### config.mk
export PLATFORM = ihp-sg13g2
export DESIGN_NAME = obstacle_scheduler
export DESIGN_NICKNAME = d
export VERILOG_FILES = /design/src/rtl/obstacle_scheduler.sv
export SDC_FILE = /design/constraint.sdc
export NUM_CORES = 1
export LEC_CHECK = 0
export BUFFER_PORTS_ARGS = -buffer_cell sg13g2_buf_4
export CAP_MARGIN = 20
export CORE_MARGIN = 20
export CORE_UTILIZATION = 30
export DETAILED_ROUTE_END_ITERATION = 8
export PLACE_DENSITY_LB_ADDON = 0.2
export SYNTH_ARGS = -nofsm -noshare
export SYNTH_HDL_FRONTEND = slang
export SYNTH_SLANG_ARGS = --single-unit
### constraint.sdc
create_clock -name CLK100MHZ -period 2.3 [get_ports CLK100MHZ]
set_input_delay 0.115 -clock CLK100MHZ [delete_from_list [all_inputs] [get_ports CLK100MHZ]]
set_output_delay 0.115 -clock CLK100MHZ [all_outputs]
set_load 0.02 [all_outputs]
### src/rtl/obstacle_scheduler.sv
`timescale 1ns/1ps
`default_nettype none
// ============================================================================
//  Module   : obstacle_scheduler
//  Purpose  : Grants obstacle spawners one at a time, with frame gaps and grant timeout.
//  Revision : 1.0
// ============================================================================
module obstacle_scheduler #(
    parameter int NUM_SPAWNERS   = 4,
    parameter int RND_WIDTH      = 20,
    parameter int GAP_FRAMES     = 8,
    parameter int TIMEOUT_FRAMES = 64,
    parameter int SPAWN_PROB     = 26
) (
    input  logic                    CLK100MHZ,
    input  logic                    CPU_RESETN,
    input  logic                    enable,
    input  logic                    frame_tick,
    input  logic [RND_WIDTH-1:0]    random,
    input  logic [NUM_SPAWNERS-1:0] active,
    output logic [NUM_SPAWNERS-1:0] spawn_en,
    output logic                    busy,
    output logic                    fault,
    output logic [15:0]             spawn_count
);

    localparam int c_lane_w = $clog2(NUM_SPAWNERS);
    localparam int c_gap_w  = (GAP_FRAMES > 0) ? $clog2(GAP_FRAMES + 1) : 1;
    localparam int c_to_w   = (TIMEOUT_FRAMES > 1) ? $clog2(TIMEOUT_FRAMES) : 1;

    localparam logic [c_lane_w-1:0] c_last_lane = c_lane_w'(NUM_SPAWNERS - 1);
    localparam logic [c_lane_w-1:0] c_lane_one  = c_lane_w'(1);
    localparam logic [c_lane_w:0]   c_num_lanes = (c_lane_w + 1)'(NUM_SPAWNERS);
    localparam logic [c_gap_w-1:0]  c_gap_load  = c_gap_w'(GAP_FRAMES);
    localparam logic [c_gap_w-1:0]  c_gap_one   = c_gap_w'(1);
    localparam logic [c_to_w-1:0]   c_to_last   = c_to_w'(TIMEOUT_FRAMES - 1);
    localparam logic [c_to_w-1:0]   c_to_one    = c_to_w'(1);
    localparam logic [8:0]          c_prob      = 9'(SPAWN_PROB);

    typedef enum logic [2:0] {
        S_IDLE        = 3'd0,
        S_COOLDOWN    = 3'd1,
        S_ARM         = 3'd2,
        S_WAIT_ACTIVE = 3'd3,
        S_RUN         = 3'd4
    } state_t;

    state_t                  r_state;
    logic [NUM_SPAWNERS-1:0] r_spawn_en;
    logic                    r_busy;
    logic                    r_fault;
    logic [15:0]             r_spawn_count;
    logic [c_lane_w-1:0]     r_rr_ptr;
    logic [c_gap_w-1:0]      r_gap_cnt;
    logic [c_to_w-1:0]       r_to_cnt;

    logic [c_lane_w-1:0]     w_sel;
    logic [c_lane_w-1:0]     w_lane;
    logic [c_lane_w-1:0]     w_next_rr;
    logic [7:0]              w_top;
    logic                    w_prob_ok;
    logic                    w_any_active;
    logic                    w_grant_hit;
    logic [NUM_SPAWNERS-1:0] w_onehot;
    logic [15:0]             w_count_inc;
    logic                    w_unused_rnd;

    // Out-of-range selector values fall back to the round-robin pointer.
    assign w_sel        = random[c_lane_w-1:0];
    assign w_lane       = ({1'b0, w_sel} < c_num_lanes) ? w_sel : r_rr_ptr;
    assign w_next_rr    = (w_lane == c_last_lane) ? '0 : w_lane + c_lane_one;
    assign w_top        = random[RND_WIDTH-1 -: 8];
    assign w_prob_ok    = ({1'b0, w_top} < c_prob);
    assign w_any_active = |active;
    assign w_grant_hit  = |(active & r_spawn_en);
    assign w_onehot     = NUM_SPAWNERS'(1) << w_lane;
    assign w_count_inc  = (r_spawn_count == 16'hFFFF) ? r_spawn_count : r_spawn_count + 16'd1;
    assign w_unused_rnd = ^random;

    always_ff @(posedge CLK100MHZ or negedge CPU_RESETN) begin
        if (!CPU_RESETN) begin
            r_state       <= S_IDLE;
            r_spawn_en    <= '0;
            r_busy        <= 1'b0;
            r_fault       <= 1'b0;
            r_spawn_count <= '0;
            r_rr_ptr      <= '0;
            r_gap_cnt     <= '0;
            r_to_cnt      <= '0;
        end else begin
            r_fault <= 1'b0;
            if (!enable) begin
                r_state    <= S_IDLE;
                r_spawn_en <= '0;
                r_busy     <= 1'b0;
            end else begin
                case (r_state)
                    S_IDLE: begin
                        r_spawn_en <= '0;
                        if (frame_tick) begin
                            r_state   <= S_COOLDOWN;
                            r_gap_cnt <= c_gap_load;
                        end
                    end
                    S_COOLDOWN: begin
                        if (frame_tick) begin
                            if (r_gap_cnt == '0 && !w_any_active) begin
                                r_state <= S_ARM;
                            end else if (r_gap_cnt != '0) begin
                                r_gap_cnt <= r_gap_cnt - c_gap_one;
                            end
                        end
                    end
                    S_ARM: begin
                        if (frame_tick && !w_any_active && w_prob_ok) begin
                            r_spawn_en <= w_onehot;
                            r_rr_ptr   <= w_next_rr;
                            r_to_cnt   <= '0;
                            r_busy     <= 1'b1;
                            r_state    <= S_WAIT_ACTIVE;
                        end
                    end
                    S_WAIT_ACTIVE: begin
                        // The granted spawner coming up wins over a timeout on the same cycle.
                        if (w_grant_hit) begin
                            r_spawn_en    <= '0;
                            r_spawn_count <= w_count_inc;
                            r_state       <= S_RUN;
                        end else if (frame_tick) begin
                            if (r_to_cnt == c_to_last) begin
                                r_spawn_en <= '0;
                                r_fault    <= 1'b1;
                                r_busy     <= 1'b0;
                                r_gap_cnt  <= c_gap_load;
                                r_state    <= S_COOLDOWN;
                            end else begin
                                r_to_cnt <= r_to_cnt + c_to_one;
                            end
                        end
                    end
                    S_RUN: begin
                        if (!w_any_active) begin
                            r_busy    <= 1'b0;
                            r_gap_cnt <= c_gap_load;
                            r_state   <= S_COOLDOWN;
                        end
                    end
                    default: begin
                        r_state    <= S_IDLE;
                        r_spawn_en <= '0;
                        r_busy     <= 1'b0;
                    end
                endcase
            end
        end
    end

    assign spawn_en    = r_spawn_en;
    assign busy        = r_busy;
    assign fault       = r_fault;
    assign spawn_count = r_spawn_count;

endmodule
`default_nettype wire
==> impl_results.md, run 1 <==
- Clk Tree Root Cell: buf_4
- Slew headroom: 0.8209
- CTS resizes: 0
- Ant. Diodes: 0
- Worst EP arrival: about 1.6 ns
- DR vias/cell: around 6.3
- Status: finished clean
- Post-synth cell types: 30
- Mux share of post-synthesis cell area: 0.01981
- Largest family of logic cells by synthesized area: simple AND/OR/NAND/NOR gates
- Leak: 476.0 nW
- Avg WL per Cell: 24.66 µm
- Total Power: between 1.5 and 2 mW
- Max-fanout violation count: 0
- YS warnings: 1
- Die H: between 150 and 200 µm
- Num CTS Buffers: 9
- Vias in the first global route: 1,763
- Crit-path slowest cell: nand4_1
- Final worst path period need: 1.475 ns
- Final period utilization: 0.6412
- Largest net degree at the start of global routing: 9
- Die ar.: 0.02265 mm²
- Net Count, Synth: 250
- TAP cells: 0
- GR Util Metal2: 0.09975
- First-pass GRT wire length: approximately 11,000 µm
- Worst Hold Class: input port to register
- Post-CTS setup buffer count: 0
- Core Box Area: 0.01163 mm²
- IO Count: 50
- Req. time, crit path: 2.40 ns
- Area growth, synth to finish: 18.52%
- Max-slew violation count: 0
- Worst slew pin tran: 0.4490 ns
- RSZ-0062 raised after global routing: no
- Reg-to-reg slack, setup: around 0.83 ns
- Critical path class: register to register
- Final Setup Violations: 0
- Post-synthesis xor/xnor area fraction: 0.05944
- Syn_area_per_cell: 16.50 µm²
- Drt total wl: around 6800 µm
- Grt Metal3 use: 0.07569
- Top Usage Layer GRT: Metal2
- Number of synthesized register bits: 35
- Clock-pin slew on the worst setup and hold paths: roughly 0.04 ns
- Final WS setup: a little over 0.8 ns
- Pre-CTS setup slack: 0.8537 ns
- Fmax: 678.1 MHz
- Routability Congestion: 0.5238
- Fin nets: 301
- GRT Util Overall: 0.04324
- Compound-gate portion of the synthesized area: 0.1114
- Crit-path max FO: 6
- Critical Path Max Stage Delay: approximately 0.35 ns
- Crit start category: register
- PortBufs: 38
- DR vias: between 1,500 and 2,000
- Die Wd: about 150 µm
- Grt ovf: 0
- Setup tns final: 0 ns
- Synthesized area: 0.003663 mm²
- Clk sinks: 35
- 1st-iter DRT viols: 90
- Drt first pass iters: 4
- DRC: 0
- Fraction of layout cells with a size suffix above 1: 0.1920
- Initial Utilization: 0.3149
- Worst path cell trace: and4_1 > nand4_1 > nand2b_1 > a221oi_1 > mux2_1
- Clk buf depth: 2
- Initial antenna violation count: 0
- Max Cap Violations: 0
- H-tree depth: 3
- Maximum resistive drop on vdd: approximately 3200 µV
- Fin Hold WS: between 0.06 and 0.07 ns
- Power per cell area: 361.2 mW/mm²
- Final Hold Vio Count: 0
- CTS tree: done
- Routing usage on Metal4: 0
- Post-synthesis simple-gate area fraction: 0.2937
- Detailed-placement wirelength estimate: around 5400 µm
- Register area share after synthesis: 0.4681
- Row cnt: 28
- Hold buffers post-CTS: 0
- Worst Skew: 0.006431 ns
- Syn Inst Count: 222
- DRT antenna net count: 0
- Worst skew pair latency: ~0.22 ns
- Endpoint class of the critical path: register
## cell families after synthesis
group,count (synthesis)
AO/OA/AOI/OAI,39
flip-flops,35
AND/OR/NAND/NOR,108
buffers and inverters,21
XOR/XNOR,15
multiplexers,4
## cells in the mapped netlist (all sizes together)
master | count | area share
dfrbpq | 35 | 0.47
nor2 | 20 | 0.040
nand2 | 16 | 0.032
o21ai | 16 | 0.040
inv | 13 | 0.019
nand3 | 11 | 0.027
xnor2 | 11 | 0.044
nand4 | 9 | 0.027
nor4 | 9 | 0.039
a21oi | 8 | 0.020
and2 | 8 | 0.020
buf | 8 | 0.028
nor3 | 8 | 0.024
a221oi | 6 | 0.024
a22oi | 6 | 0.018
or2 | 5 | 0.012
and4 | 4 | 0.016
mux2 | 4 | 0.020
nand2b | 4 | 0.0099
or3 | 4 | 0.014
xor2 | 4 | 0.016
a21o | 3 | 0.010
nand3b | 3 | 0.010
or4 | 3 | 0.012
and3 | 2 | 0.0069
nor2b | 2 | 0.0050
## report_power, final
group / total [mW] / internal, mW / switching [mW]
registers: 0.980 / 0.927 / 0.0525
logic: 0.296 / 0.123 / 0.173
clock network: 0.292 / 0.150 / 0.142
## per-stage QoR
stage,util,cell area [µm²],cells
global placement,0.3596,4184,262
finish,0.3732,4342,276
CTS,0.3732,4342,276
global route,0.3732,4342,276
detailed placement,0.3596,4184,262
floorplan,-,3663,222
## worst max-delay path: cells and delay by family, from the launching register on
kind	cells	cell delay [ns]
multiplexers	1	0.20
AO/OA/AOI/OAI	1	0.20
AND/OR/NAND/NOR	3	0.73
flip-flops	1	0.23
## final cells by class
class,instances,area (µm²)
fill,744,7292
inverter,13,70.76
timing repair buffer,48,624.2
clock buffer,9,130.6
clock inverter,5,27.22
sequential,35,1715
multi-input combinational,166,1774
## state kept, by name, summed over array words and instances (netlist names)
name         count
spawn_count     16
r_to_cnt         6
r_gap_cnt        4
spawn_en         4
r_state          3
busy             1
fault            1
## layer usage
metal | vias to the layer above | wire, µm
Metal2 | 800 | 3333
Metal5 | - | 0
Metal4 | 0 | 44
Metal3 | 14 | 3429
Metal1 | 933 | -
## path summary, 6_finish.rpt
path,start,to,cells past startpoint
worst max register to register,r_to_cnt[0],busy,5
min in group asynchronous,CPU_RESETN,r_to_cnt[5],1
worst min register to register,spawn_count[11],spawn_count[11],1
worst max-delay path,r_to_cnt[0],busy,5
max in group asynchronous,CPU_RESETN,spawn_count[15],3
worst min-delay path,random[0],spawn_en[1],3
## placed cells by master (no fill, tap or decap)
cell / synthesis / layout
nor3_1: 6 / 6
nand3_1: 11 / 11
nor2b_1: 2 / 2
mux2_1: 4 / 4
a21oi_1: 8 / 8
and3_1: 2 / 2
buf_4: 1 / 47
or2_1: 5 / 5
nand3b_1: 3 / 3
nor2_1: 20 / 20
or4_1: 3 / 3
nand2b_1: 4 / 4
or3_1: 4 / 4
and2_1: 8 / 8
a21o_1: 3 / 3
inv_1: 13 / 18
nor3_2: 2 / 2
xnor2_1: 11 / 11
a22oi_1: 6 / 6
o21ai_1: 16 / 16
buf_1: 6 / 10
nand4_1: 9 / 9
dfrbpq_1: 35 / 35
and4_1: 4 / 4
a221oi_1: 6 / 6
nor4_1: 5 / 5
xor2_1: 4 / 4
nor4_2: 4 / 4
nand2_1: 16 / 16
Note: power is estimated with default switching activity, not from simulation.
==> run 2: changes to the inputs <==
clock period = 1.24 ns   (was 2.3 ns; I/O delays follow)
==> impl_results.md, run 2 (synthesized netlist as in run 1, its figures left out) <==
- Clk buf depth: 2 (unchanged)
- Initial antenna violation count: 0 (unchanged)
- Drt total wl: 7625 µm (was 6807 µm)
- Max FFs per register: 16 (unchanged)
- Maximum resistive drop on vdd: 15,390 µV (was 3163 µV)
- Net switching power: 0.7342 mW (was 0.3680 mW)
- Final Hold Vio Count: 0 (unchanged)
- Reg2reg start: r_to_cnt[3] (was r_to_cnt[0])
- Fin Hold WS: 0.04770 ns (was 0.06327 ns)
- Routability Congestion: 0.5275 (was 0.5238)
- CTS tree: done (unchanged)
- Fin util: 0.4077 (was 0.3732)
- Most frequent cells in the layout: buf_4, buf_1, dfrbpq_1 (was buf_4, dfrbpq_1, nor2_1)
- Ant. Diodes: 0 (unchanged)
- Req. time, crit path: 1.35 ns (was 2.40 ns)
- Fraction of layout cells with a size suffix above 1: 0.2181 (was 0.1920)
- IO Count: 50 (unchanged)
- Final Cell Area: 0.004743 mm² (was 0.004342 mm²)
- Final period utilization: 0.9367 (was 0.6412)
- Core Box Area: 0.01163 mm² (unchanged)
- Internal: 2.320 mW (was 1.200 mW)
- Row cnt: 28 (unchanged)
- Avg WL per Cell: 23.75 µm (was 24.66 µm)
- Non-filler cells, final: 321 (was 276)
- DR vias: 1,876 (was 1,747)
- Comb pwr share: 0.236 (was 0.189)
- Critical path class: register to register (unchanged)
- Final worst path period need: 1.161 ns (was 1.475 ns)
- GRT Util Overall: 0.04837 (was 0.04324)
- RSZ-0062 raised after global routing: yes (was no)
- Fin nets: 346 (was 301)
- DRT antenna net count: 0 (unchanged)
- Die H: 150.5 µm (unchanged)
- DR vias/cell: 5.844 (was 6.330)
- Status: finished clean (unchanged)
- Switching Fraction: 0.2404 (was 0.2346)
- Crit-path max FO: 2 (was 6)
- Timing startpoint of the critical path: r_to_cnt[3] (was r_to_cnt[0])
- Detailed-placement wirelength estimate: 6033 µm (was 5444 µm)
- Final WS setup: 0.07854 ns (was 0.8253 ns)
- Worst skew pair latency: 0.23 ns (was 0.22 ns)
- Worst Skew: 0.006361 ns (was 0.006431 ns)
- Leak: 448.7 nW (was 476.0 nW)
- Endpoint class of the critical path: register (unchanged)
- Max-fanout violation count: 0 (unchanged)
- Crit start category: register (unchanged)
- Worst EP arrival: 1.27 ns (was 1.58 ns)
- H-tree depth: 3 (unchanged)
- DRC: 0 (unchanged)
- Worst slew pin tran: 0.2406 ns (was 0.4490 ns)
- Inst Count DP: 303 (was 262)
- Pre-CTS setup slack: 0.04872 ns (was 0.8537 ns)
- Vias in the first global route: 1,979 (was 1,763)
- First-pass GRT wire length: 12,150 µm (was 10,750 µm)
- Clk sinks: 35 (unchanged)
- Fmax: 861.0 MHz (was 678.1 MHz)
- Area growth, synth to finish: 29.47% (was 18.52%)
- FILL cells: 759 (was 744)
- Placed Area: 0.004500 mm² (was 0.004184 mm²)
- Slew headroom: 0.9041 (was 0.8209)
- Max Cap Violations: 0 (unchanged)
- PortBufs: 38 (unchanged)
- Initial Utilization: 0.3149 (unchanged)
- Commonest non-fill, non-tap cell in the layout: buf_4 (unchanged)
- Final Setup Violations: 0 (unchanged)
- Power per cell area: 644.0 mW/mm² (was 361.2 mW/mm²)
- 1st-iter DRT viols: 54 (was 90)
- Max-slew violation count: 0 (unchanged)
- Clock-pin slew on the worst setup and hold paths: 0.04 ns (about the same)
- Num CTS Buffers: 9 (unchanged)
- Power share of the sequential group: 0.582 (was 0.625)
- Drt first pass iters: 4 (unchanged)
- Largest net degree at the start of global routing: 9 (unchanged)
- Clk pwr share: 0.183 (was 0.186)
- Clk Tree Root Cell: buf_4 (unchanged)
- Reg-to-reg slack, setup: 0.08 ns (was 0.83 ns)
- Worst Hold Class: input port to asynchronous set/reset pin (was input port to register)
- Sequential cell area: 0.001716 mm² (was 0.001715 mm²)
- Grt ovf: 0 (unchanged)
- Area of the multi-input gates: 0.001802 mm² (was 0.001774 mm²)
- Die ar.: 0.02265 mm² (unchanged)
- Die Wd: 150.5 µm (unchanged)
- TAP cells: 0 (unchanged)
## run 2: cell types whose count changed in the layout (fill, tap and decap cells not counted), sizes merged
cell	change
dlygate4sd3	+2
buf	+43
## run 2: worst paths after layout
kind | to | depth (start not counted)
setup / recovery | busy | 5
setup reg to reg | busy | 5
hold / removal | r_state[0] | 1
max in group asynchronous | spawn_count[7] | 2
hold reg to reg | spawn_count[7] | 1
min in group CLK100MHZ | r_state[2] | 3
## run 2: worst max-delay path, cell delays in order, from the launching register on
cell and delay, ns:
dfrbpq_1 0.19, and4_1 0.18, nand4_1 0.16, nand2b_1 0.12, a221oi_1 0.20, mux2_1 0.20
## run 2: per-stage QoR
stage | setup TNS [ns] | power, mW
after floorplan | 0 | 2.214
after global placement | 0 | 2.490
after detailed placement | 0 | 2.496
after CTS | 0 | 3.067
after global routing | -0.001736 | 3.227
final | 0 | 3.054
## run 2: timing repair
item	in CTS	in global routing
endpoints found under the hold margin	2	0
resized for setup	0	9
setup buffers	0	2
hold buffers	2	0
endpoints found under the setup margin	0	22
## run 2: power by group through the flow
| stage | logic, mW | registers (mW) | clock network [mW] |
|---|---|---|---|
| 2_1_floorplan | 0.408 | 1.81 | 0 |
| 4_1_cts | 0.709 | 1.78 | 0.582 |
| 3_5_place_dp | 0.703 | 1.79 | 0 |
| 6_report | 0.720 | 1.78 | 0.558 |
| 5_1_grt | 0.813 | 1.79 | 0.628 |
| 3_3_place_gp | 0.699 | 1.79 | 0 |
## run 2: cell type report
type                            count  share of cell area
Inverter                           13             0.01492
Sequential cell                    35              0.3619
Timing Repair Buffer               93              0.2100
Clock inverter                      5            0.005738
Clock buffer                        9             0.02754
Multi-Input combinational cell    166              0.3799
## run 2: per-layer routing
| layer | track usage | up-vias | wire [µm] |
|---|---|---|---|
| Metal5 | 0 | - | 0 |
| Metal1 | - | 1020 | - |
| Metal2 | 0.1113 | 837 | 3807 |
| Metal3 | 0.08488 | 19 | 3750 |
| Metal4 | 0 | 0 | 68 |
